[src/rtl/pc_sequencer.sv]
// Program-counter sequencer: 4-phase instruction cycle, PC commit on
// the edge leaving phase 3, with sequential/branch/jump next-PC select.
module pc_sequencer #(
    parameter int                  PC_WIDTH = 32,
    parameter logic [PC_WIDTH-1:0] RESET_PC = '0
) (
    input  logic                clk_in,
    input  logic                rst_n,
    input  logic                stall,
    input  logic                branch_taken,
    input  logic [15:0]         branch_offset,
    input  logic                jump,
    input  logic [25:0]         jump_target,
    output logic [PC_WIDTH-1:0] pc_out,
    output logic [PC_WIDTH-1:0] pc_plus4,
    output logic [1:0]          phase,
    output logic                pc_clk_out,
    output logic                pc_we
);

    typedef enum logic [1:0] {
        PH0 = 2'd0,
        PH1 = 2'd1,
        PH2 = 2'd2,
        PH3 = 2'd3
    } phase_t;

    phase_t              r_phase;
    phase_t              w_phase_nxt;
    logic                w_pc_we;
    logic [PC_WIDTH-1:0] r_pc;
    logic [PC_WIDTH-1:0] w_pc_nxt;
    logic [PC_WIDTH-1:0] w_pc_plus4;
    logic [PC_WIDTH-1:0] w_br_off;
    logic [PC_WIDTH-1:0] w_br_pc;
    logic [PC_WIDTH-1:0] w_jmp_pc;

    always_ff @(posedge clk_in or negedge rst_n) begin
        if (!rst_n) begin
            r_phase <= PH0;
            r_pc    <= RESET_PC;
        end else begin
            r_phase <= w_phase_nxt;
            if (w_pc_we) begin
                r_pc <= w_pc_nxt;
            end
        end
    end

    // Stall only freezes phase 3; earlier phases run regardless.
    always_comb begin
        w_phase_nxt = r_phase;
        w_pc_we     = 1'b0;
        case (r_phase)
            PH0: w_phase_nxt = PH1;
            PH1: w_phase_nxt = PH2;
            PH2: w_phase_nxt = PH3;
            PH3: begin
                if (!stall) begin
                    w_phase_nxt = PH0;
                    w_pc_we     = 1'b1;
                end
            end
            default: w_phase_nxt = PH0;
        endcase
    end

    assign w_pc_plus4 = r_pc + PC_WIDTH'(4);

    assign w_br_off = {{(PC_WIDTH-18){branch_offset[15]}},
                       branch_offset, 2'b00};

    assign w_br_pc  = w_pc_plus4 + w_br_off;

    // Jump keeps the upper region bits of the sequential PC.
    assign w_jmp_pc = {w_pc_plus4[PC_WIDTH-1:28], jump_target, 2'b00};

    always_comb begin
        w_pc_nxt = w_pc_plus4;
        if (jump) begin
            w_pc_nxt = w_jmp_pc;
        end else if (branch_taken) begin
            w_pc_nxt = w_br_pc;
        end
    end

    assign pc_out     = r_pc;
    assign pc_plus4   = w_pc_plus4;
    assign phase      = r_phase;
    assign pc_clk_out = ~r_phase[1];
    assign pc_we      = w_pc_we;

endmodule

[config.mk]
export PLATFORM = ihp-sg13g2
export DESIGN_NAME = pc_sequencer
export DESIGN_NICKNAME = d
export VERILOG_FILES = /design/src/rtl/pc_sequencer.sv
export SDC_FILE = /design/constraint.sdc
export NUM_CORES = 1
export LEC_CHECK = 0
export BUFFER_PORTS_ARGS = -buffer_cell sg13g2_buf_2
export CAP_MARGIN = 5
export CORE_ASPECT_RATIO = 0.6
export CORE_MARGIN = 24
export CORE_UTILIZATION = 29
export CTS_BUF_LIST = sg13g2_buf_8
export CTS_CLUSTER_DIAMETER = 30
export DETAILED_ROUTE_END_ITERATION = 6
export HOLD_SLACK_MARGIN = 0.06
export MAX_ROUTING_LAYER = Metal4
export PLACE_DENSITY_LB_ADDON = 0.12
export SETUP_SLACK_MARGIN = 0.02
export SYNTH_ARGS = -nofsm -noshare
export SYNTH_HDL_FRONTEND = slang
export SYNTH_SLANG_ARGS = --single-unit
[constraint.sdc]
create_clock -name clk_in -period 4.41 [get_ports clk_in]
set_input_delay 0.441 -clock clk_in [delete_from_list [all_inputs] [get_ports clk_in]]
set_output_delay 0.441 -clock clk_in [all_outputs]
set_load 0.02 [all_outputs]
==> results of run 1 <==
==> per-stage QoR <==
stage	std cells	instance area [sq um]
floorplan	730	8700
global placement	831	9270
detailed placement	831	9270
CTS	840	9480
global route	840	9480
finish	840	9480
==> state kept, by name, indices dropped and copies added, names as in the netlist <==
name and cells:
pc_out 30, phase 2
==> layer usage <==
layer	vias up	track usage (%)	share of wire, %
Metal2	2577	14.5	45
Metal5	-	-	0
Metal4	0	0.0609	1.9
Metal3	112	13.6	53
Metal1	2798	-	-
==> cells by family after synthesis <==
kind of cell / after synthesis
AND/OR/NAND/NOR: 334
XOR/XNOR: 47
buffers and inverters: 116
other: 1
flip-flops: 32
AO/OA/AOI/OAI: 179
multiplexers: 18
==> final cells by class <==
type	instances	area, sq um	share of cell area, %
clock buffer	9	212	2.24
tie	4	29.0	0.306
timing repair buffer	178	1490	15.7
sequential	32	1570	16.5
multi-input combinational	578	5960	62.9
inverter	39	220	2.32
==> worst max-delay path by stage <==
| stage | startpoint | endpoint | slack [ns] | depth (start not counted) |
|---|---|---|---|---|
| after global placement | pc_out[5] | pc_out[28] | 1.49 | 14 |
| final | pc_out[5] | pc_out[28] | 1.40 | 14 |
| after detailed placement | pc_out[5] | pc_out[28] | 1.46 | 14 |
| after global routing | pc_out[5] | pc_out[28] | 1.14 | 14 |
| after floorplan | pc_out[3] | pc_plus4[30] | 1.96 | 14 |
| after CTS | pc_out[5] | pc_out[28] | 1.45 | 14 |
==> cell usage in the layout (no fill, tap or decap), types with 10 or more instances in the layout <==
cell type,Yosys,layout
inv_1,35,35
a22oi_1,31,31
buf_1,45,68
nor2_1,57,57
xnor2_1,36,36
a221oi_1,17,17
nand3_1,53,53
o21ai_1,60,60
nand2_1,85,85
and2_1,15,15
nor3_1,13,13
a21oi_1,51,51
and3_1,12,12
a21o_1,18,18
mux2_1,16,16
dfrbpq_1,32,32
buf_2,6,110
xor2_1,11,11
nor4_1,10,10
nand4_1,20,20
nand2b_1,19,19
==> power groups by stage <==
stage / sequential (W) / combinational [W] / clock (W)
4_1_cts: 0.000656 / 0.00138 / 0.000249
3_3_place_gp: 0.000656 / 0.00137 / 0
6_report: 0.000657 / 0.00137 / 0.000246
3_5_place_dp: 0.000660 / 0.00137 / 0
2_1_floorplan: 0.000673 / 0.000991 / 0
5_1_grt: 0.000673 / 0.00152 / 0.000264
==> results.json, run 1 <==
{
  "die-area_sq_um": 49400,
  "cap_violations": 0,
  "r2r_cells": 14,
  "htreeDepth": 3,
  "total_power_w": 0.00227,
  "die_w_microns": 271,
  "finalSetupViolations": 0,
  "r2r-start": "pc_out[5]",
  "synthXorXnorAreaFrac_pct": 7.86,
  "slew_headroom_pct": 83.4,
  "wl_metal2_microns": 12100,
  "finalHoldViolations": 0,
  "synth_comb_area_leader": "simple AND/OR/NAND/NOR gates",
  "hold_ws_ns": 0.298,
  "fillerInstances": 2033,
  "portBuffers": 110,
  "wirelength_microns": 26600,
  "finalCriticalPeriod_ns": 3.01,
  "cpPeakStageDelay_ns": 0.33,
  "p_switching_w": 0.00106,
  "path_cells": "nand4_1 > buf_1 > buf_1 > nor3_2 > buf_1 > nand3_1 > mux2_1 > and4_1 > nor2b_1 > nand3_1 > nor2b_1 > mux2_1 > a21oi_1 > xor2_1",
  "yosys.area.top_type_share_pct": 18.1,
  "cpMostUsedCell": "buf_1",
  "intPower_w": 0.00121,
  "seqPwrFrac_pct": 28.9,
  "cp-end-kind": "register",
  "grt_usage_pct": 9.73,
  "yosys-mux-area-fraction_pct": 4.01,
  "floorplan.initialDensity_pct": 30.3,
  "vias": 5487,
  "grt_pass1_vias": 5707,
  "r2r_setup_slack_ns": 1.40,
  "post_cts_resized": 0,
  "die_h_microns": 182,
  "required_ns": 4.46,
  "core_area_sq_um": 28700,
  "antenna_found_initial": 0,
  "final.setup_skew_ns": 0.00566,
  "wire_per_inst_microns": 31.7,
  "clock-sinks": 32,
  "metal4RoutedLength_microns": 510,
  "synth.distinct_cells": 43,
  "grt_pass1_wl_microns": 40100,
  "irDropWorstVdd_v": 0.00319,
  "hold_buffers": 0,
  "dp_worst_setup_slack_ns": 1.46,
  "hp-class": "register to register",
  "cp-start-kind": "register",
  "ant_nets": 0,
  "wl_metal3_microns": 14100,
  "insertion_delay_ns": 0.18,
  "fmax_mhz": 332,
  "layout-drive-gt1-share_pct": 16.7,
  "cp_top_family": "simple AND/OR/NAND/NOR gates",
  "leakagePower_nw": 1220,
  "crit_arrival_ns": 3.07,
  "power_density_nw_per_um2": 240,
  "layout_setup_ws_ns": 1.40,
  "syn_inst": 727,
  "drt-pass1-iter-count": 4,
  "drt_iter0_drc": 339,
  "root_buffer": "buf_8",
  "ys_top_cells_by_count": "nand2_1 (85), o21ai_1 (60), nor2_1 (57)",
  "place_congestion": 0.649,
  "synthSimpleGateAreaFrac_pct": 35.5,
  "rsz0062_at_grt": "no",
  "ys_seq_area_share_pct": 18.1,
  "yosysWarningCount": 1,
  "final_core_util_pct": 33.0,
  "areaGrowthSynthToFinish_pct": 9.24,
  "clockPowerShare_pct": 10.8,
  "path_buf_inv": 3,
  "rows": 34,
  "critPathMaxFanout": 8,
  "synth-main-ff-cell": "dfrbpq_1",
  "nets": 889,
  "maxSlewViolCount": 0,
  "yosys.area.top_type": "dfrbpq_1",
  "min-delay-start": "phase[0]",
  "switching_share_pct": 46.9,
  "drc_errors": 0,
  "path_clk_slew_ns": 0.03,
  "avgSynthCellArea_sq_um": 11.9,
  "drv_fanout": 0,
  "tritoncts": "done",
  "clockBufferDepth": 2,
  "hold_depth": 1,
  "numCtsBuffers": 9,
  "ys_seq_elements": 32,
  "synth_compound_area_share_pct": 21.3,
  "r2r_end": "pc_out[28]",
  "hpwlAfterDp_microns": 22300,
  "cts_setup_buffers": 0,
  "synth.most_common_cell": "nand2_1",
  "finalSetupTns_ns": 0,
  "fin_crit_sh_pct": 68.3,
  "netlist_area_sq_um": 8680,
  "ys_top_cells_by_area": "dfrbpq_1 (18%), nand2_1 (7.1%), o21ai_1 (6.3%), xnor2_1 (6.0%), nand3_1 (5.5%)",
  "min_to": "phase[0]",
  "tightest_slew_ns": 0.417,
  "overflow": 0,
  "io_pins": 115,
  "grt_max_degree": 9,
  "critPathKind": "register to register",
  "status": "complete, no violations",
  "cp_slowest_cell": "nand3_1",
  "via_per_inst": 6.53,
  "combinationalPowerShare_pct": 60.3,
  "tap_cells": 0,
  "diodes": 0
}
Power figures use the tool's default switching activity.
==> run 2: changes to the inputs <==
==> constraint.sdc (replaced) <==
create_clock -name clk_in -period 2.65 [get_ports clk_in]
set_input_delay 0.265 -clock clk_in [delete_from_list [all_inputs] [get_ports clk_in]]
set_output_delay 0.265 -clock clk_in [all_outputs]
set_load 0.02 [all_outputs]
==> run 2 against run 1 <==
Net effect:
- hold slack worse by 0.015 ns
- largest cell class unchanged
- non-clock buffer count is 27 higher
- design area is 2.6% higher
- worst setup slack worse by 1.2 ns
- clock power is 63% higher
- clock-buffer cell count stayed put
- critical path type unchanged
- core utilization is 0.87 points higher
- first-iteration DRC count is 8.3% lower
- die area stayed put
- global-route usage is 0.18 points higher
- sequential share of layout area is 0.43 points lower
==> results.json, run 2 (same netlist as run 1, synthesis figures left out) <==
{
  "grt_max_degree": 9,
  "wire_per_inst_microns": 31.1,
  "antenna_found_initial": 0,
  "path_clk_slew_ns": 0.03,
  "nets": 916,
  "via_per_inst": 6.41,
  "htreeDepth": 3,
  "finalSetupViolations": 0,
  "final_area_sq_um": 9730,
  "tritoncts": "done",
  "die_h_microns": 182,
  "layout_common_cells": "buf_2 (115), buf_1 (88), nand2_1 (85)",
  "grt_busiest_layer": "Metal2",
  "path_buf_inv": 3,
  "leakagePower_nw": 1210,
  "fin_crit_sh_pct": 94.2,
  "layout-drive-gt1-share_pct": 17.2,
  "hold_buffers": 0,
  "cpMostUsedCell": "buf_8",
  "clock-sinks": 32,
  "cp_top_family": "simple AND/OR/NAND/NOR gates",
  "core_area_sq_um": 28700,
  "fmax_mhz": 401,
  "crit_arrival_ns": 2.55,
  "wirelength_microns": 27000,
  "finalHoldViolations": 0,
  "final_common_cell": "buf_2",
  "clockBufferDepth": 2,
  "ant_nets": 0,
  "power_density_nw_per_um2": 394,
  "critPathMaxFanout": 8,
  "status": "complete, no violations",
  "required_ns": 2.70,
  "cpPeakStageDelay_ns": 0.26,
  "grt_pass1_wl_microns": 41200,
  "cp-start-kind": "register",
  "rows": 34,
  "diodes": 0,
  "final.setup_skew_ns": 0.00380,
  "drv_fanout": 0,
  "io_pins": 115,
  "cap_violations": 0,
  "areaGrowthSynthToFinish_pct": 12.1,
  "drc_errors": 0,
  "irDropWorstVdd_v": 0.00679,
  "finalCriticalPeriod_ns": 2.50,
  "floorplan.initialDensity_pct": 30.3,
  "slew_headroom_pct": 80.7,
  "placed_cell_area_sq_um": 9410,
  "grt_pass1_vias": 5848,
  "tightest_slew_ns": 0.483,
  "use_metal3_pct": 14.0,
  "hpwlAfterDp_microns": 22900,
  "place_congestion": 0.652,
  "portBuffers": 110,
  "hp-class": "input port to asynchronous set/reset pin",
  "drt_iter0_drc": 311,
  "rsz0062_at_grt": "yes",
  "tap_cells": 0,
  "metal4_usage_pct": 0,
  "numCtsBuffers": 9,
  "crit_start": "pc_out[3]",
  "cp-end-kind": "register",
  "largest_register_ff_count": 30,
  "die_w_microns": 271,
  "maxSlewViolCount": 0,
  "overflow": 0,
  "grt_usage_pct": 9.92,
  "vias": 5557,
  "drt-pass1-iter-count": 5,
  "path_cells": "nand4_1 > buf_8 > nor3_2 > and4_2 > a221oi_1 > buf_2 > and2_1 > a22oi_1 > buf_8 > a21o_1 > nor2b_1 > mux2_1 > a21oi_1 > xor2_1",
  "r2r-start": "pc_out[3]",
  "critPathKind": "register to register",
  "die-area_sq_um": 49400,
  "root_buffer": "buf_8",
  "finalSetupTns_ns": 0,
  "insertion_delay_ns": 0.18,
  "globalRoutemetal2Util_pct": 14.7,
  "cp_slowest_cell": "dfrbpq_1"
}
-- run 2: changes by cell type in the layout (fill, tap and decap cells not counted), sizes merged --
cell  before  now
buf      187  214
-- run 2: layout make-up --
| type | instances | area [sq um] |
|---|---|---|
| Tie cell | 4 | 29.0 |
| Fill cell | 2001 | 19000 |
| Multi-Input combinational cell | 578 | 5970 |
| Inverter | 39 | 220 |
| Sequential cell | 32 | 1570 |
| Timing Repair Buffer | 205 | 1730 |
| Clock buffer | 9 | 212 |
-- run 2: worst register-to-register path: cells and delay by family (launching register included) --
| family | cells | stage delay [ns] |
|---|---|---|
| muxes | 1 | 0.22 |
| and+or+nand+nor | 5 | 1.00 |
| xor gates and xnor gates | 1 | 0.11 |
| buffers and inverters | 3 | 0.37 |
| AOI/OAI and AO/OA | 4 | 0.42 |
| DFF | 1 | 0.26 |
-- run 2: what timing repair did --
| action | in CTS | in global routing |
|---|---|---|
| setup endpoints to repair | 0 | 18 |
| resized for setup | 0 | 3 |
| setup buffers | 0 | 10 |
-- run 2: path summary, 6_finish.rpt --
kind / to / slack, ns / depth (start not counted)
worst min register to register: phase[0] / 0.30 / 1
worst min-delay path: pc_out[23] / 0.28 / 1
worst max-delay path: pc_out[28] / 0.15 / 14
worst max register to register: pc_out[28] / 0.15 / 14
min in group clk_in: phase[0] / 0.29 / 3
max in group asynchronous: phase[1] / 1.74 / 3
-- run 2: metrics by stage --
stage / hold WS [ns] / setup slack (ns) / cells / power (W) / util (%)
2_1_floorplan: 0.328 / 0.334 / 730 / 0.00277 / -
5_1_grt: 0.272 / 0.0126 / 867 / 0.00417 / 33.9
4_1_cts: 0.264 / 0.0235 / 857 / 0.00383 / 33.5
3_3_place_gp: 0.281 / 0.137 / 848 / 0.00339 / 32.8
3_5_place_dp: 0.295 / 0.0498 / 848 / 0.00341 / 32.8
6_report: 0.283 / 0.154 / 867 / 0.00384 / 33.9
-- run 2: routing by layer --
metal	wire, microns	up-vias	share of wire (%)
Metal1	-	2850	-
Metal3	14500	103	54
Metal5	0	-	0
Metal4	480	0	1.8
Metal2	12000	2604	44
-- run 2: where the power goes --
group | total, W | internal [W] | switching [W]
clock | 0.000400 | 0.000249 | 0.000151
sequential | 0.00109 | 0.000915 | 0.000176
combinational | 0.00235 | 0.000889 | 0.00146
==> run 3: changes to the inputs <==
--- a/config.mk
+++ b/config.mk
@@ -7,6 +7,8 @@
 export LEC_CHECK = 0
 export BUFFER_PORTS_ARGS = -buffer_cell sg13g2_buf_2
 export CAP_MARGIN = 5
+export CELL_PAD_IN_SITES_DETAIL_PLACEMENT = 1
+export CELL_PAD_IN_SITES_GLOBAL_PLACEMENT = 1
 export CORE_ASPECT_RATIO = 0.6
 export CORE_MARGIN = 24
 export CORE_UTILIZATION = 29
@@ -16,6 +18,7 @@
 export HOLD_SLACK_MARGIN = 0.06
 export MAX_ROUTING_LAYER = Metal4
 export PLACE_DENSITY_LB_ADDON = 0.12
+export REMOVE_ABC_BUFFERS = 1
 export SETUP_SLACK_MARGIN = 0.02
 export SYNTH_ARGS = -nofsm -noshare
 export SYNTH_HDL_FRONTEND = slang
==> run 3 against run 2 <==
Net effect:
- cell count grew 0.92%
- sequential share of layout area is essentially flat
- sequential cell count unchanged
- design area up 0.52%
- worst setup slack gained 0.040 ns
- largest cell class unchanged
- clock-buffer cell count did not move
- register-to-register slack improved by 0.04 ns
- core utilization up 0.18 points
- via count rose by 0.81%
- die area is the same
- critical path type unchanged
- global-route usage increased by 0.66 points
- fmax is 1.6% higher
==> results.json, run 3 (same netlist as run 1, synthesis figures left out) <==
{
  "tap_cells": 0,
  "insertion_delay_ns": 0.18,
  "min_to": "phase[0]",
  "grt_max_degree": 9,
  "layout-drive-gt1-share_pct": 18.1,
  "r2r_setup_slack_ns": 0.19,
  "p_switching_w": 0.00183,
  "seqPwrFrac_pct": 28.8,
  "hpwlAfterDp_microns": 24100,
  "rows": 34,
  "hp-class": "input port to register",
  "grt_busiest_layer": "Metal2",
  "die_h_microns": 182,
  "drt_iter0_drc": 275,
  "final_core_util_pct": 34.1,
  "via_per_inst": 6.40,
  "maxSlewViolCount": 0,
  "core_area_sq_um": 28700,
  "intPower_w": 0.00207,
  "rsz0062_at_grt": "yes",
  "clockBufferDepth": 2,
  "register_area_sq_um": 1570,
  "antenna_found_initial": 0,
  "power_density_nw_per_um2": 398,
  "clockPowerShare_pct": 10.3,
  "grt_pass1_wl_microns": 44200,
  "vias": 5602,
  "floorplan.initialDensity_pct": 30.3,
  "switching_share_pct": 46.9,
  "tritoncts": "done",
  "path_clk_slew_ns": 0.03,
  "use_metal3_pct": 13.5,
  "largest_register_ff_count": 30,
  "fillerInstances": 2256,
  "hold_buffers": 0,
  "finalHoldViolations": 0,
  "clock-sinks": 32,
  "grt_usage_pct": 10.6,
  "place_congestion": 0.609,
  "r2r_end": "pc_out[31]",
  "htreeDepth": 3,
  "overflow": 0,
  "layout_setup_ws_ns": 0.194,
  "total_power_w": 0.00390,
  "grt_pass1_vias": 6169,
  "critPathKind": "register to register",
  "ant_nets": 0,
  "r2r_cells": 12,
  "irDropWorstVdd_v": 0.0120,
  "cp-start-kind": "register",
  "finalSetupViolations": 0,
  "globalRoutemetal2Util_pct": 17.5,
  "wirelength_microns": 28900,
  "fmax_mhz": 407,
  "cap_violations": 0,
  "die-area_sq_um": 49400,
  "wire_per_inst_microns": 33.0,
  "drv_fanout": 0,
  "areaGrowthSynthToFinish_pct": 12.7,
  "hold_depth": 3,
  "metal4_usage_pct": 0,
  "dp.cells": 850,
  "io_pins": 115,
  "tightest_slew_ns": 0.471,
  "slew_headroom_pct": 81.2,
  "portBuffers": 110,
  "status": "complete, no violations",
  "numCtsBuffers": 9,
  "required_ns": 2.71,
  "multi_input_area_sq_um": 5970,
  "drc_errors": 0,
  "drt-pass1-iter-count": 4,
  "root_buffer": "buf_8",
  "crit_arrival_ns": 2.51,
  "stdcell_count": 875,
  "diodes": 0,
  "layout_common_cells": "buf_2 (121), buf_1 (90), nand2_1 (85)",
  "min-delay-start": "stall",
  "r2r-start": "pc_out[7]",
  "leakagePower_nw": 1130,
  "dp_worst_setup_slack_ns": -0.0379,
  "die_w_microns": 271,
  "finalCriticalPeriod_ns": 2.46,
  "critPathMaxFanout": 7,
  "combinationalPowerShare_pct": 60.9,
  "fin_crit_sh_pct": 92.7,
  "final.setup_skew_ns": 0.00353,
  "nets": 924,
  "final_common_cell": "buf_2",
  "cp-end-kind": "register"
}
## run 3: cell count changes in the layout (fill, tap and decap cells not counted), sizes merged
cell and change:
buf +8
## run 3: final cells by class
class,instances,share of cell area [%]
Sequential cell,32,16.1
Clock buffer,9,2.17
Timing Repair Buffer,213,18.2
Tie cell,4,0.297
Inverter,39,2.24
Multi-Input combinational cell,578,61.0
## run 3: power groups by stage
| stage | registers (W) | clock network [W] | logic [W] |
|---|---|---|---|
| final | 0.00112 | 0.000401 | 0.00237 |
| after global routing | 0.00115 | 0.000433 | 0.00264 |
| after global placement | 0.00111 | 0 | 0.00230 |
| after CTS | 0.00112 | 0.000410 | 0.00235 |
| after floorplan | 0.00126 | 0 | 0.00122 |
| after detailed placement | 0.00112 | 0 | 0.00232 |
## run 3: how the worst max path moves through the flow
stage	from	end	cells after the start	slack [ns]
final	pc_out[7]	pc_out[31]	12	0.19
after global routing	pc_out[7]	pc_out[31]	12	0.01
after CTS	pc_out[2]	pc_out[28]	14	0.06
after detailed placement	pc_out[2]	pc_out[13]	13	-0.04
after global placement	pc_out[2]	pc_out[13]	13	-0.008
after floorplan	pc_out[2]	pc_out[28]	11	-0.27
## run 3: per-stage QoR
stage | setup TNS [ns] | hold slack (ns) | instance area, sq um
6_report | 0 | 0.278 | 9780
5_1_grt | 0 | 0.269 | 9780
4_1_cts | 0 | 0.259 | 9650
3_5_place_dp | -0.0379 | 0.288 | 9410
3_3_place_gp | -0.00841 | 0.279 | 9410
2_1_floorplan | -1.60 | 0.328 | 7780
## run 3: worst max-delay path: stages, from the launching register on
cell and delay, ns:
dfrbpq_1 0.26, nand4_1 0.13, buf_1 0.15, or3_2 0.27, nor4_2 0.31, nand2_1 0.22, xnor2_1 0.22, nor2_1 0.12
nand3_1 0.15, nor4_2 0.16, a22oi_1 0.12, or4_1 0.18, nand4_1 0.05
## run 3: timing repair
action                                  4_1_cts  5_1_grt
setup buffers                                 3       13
pin swaps                                     2       12
gates resized for setup                       0       11
gates cloned                                  0        0
endpoints found under the setup margin        2       24
## run 3: layer usage
layer   routed length (microns)  vias up
Metal2                    14300     2670
Metal1                        -     2859
Metal5                        0        -
Metal3                    14200       73
Metal4                      391        0
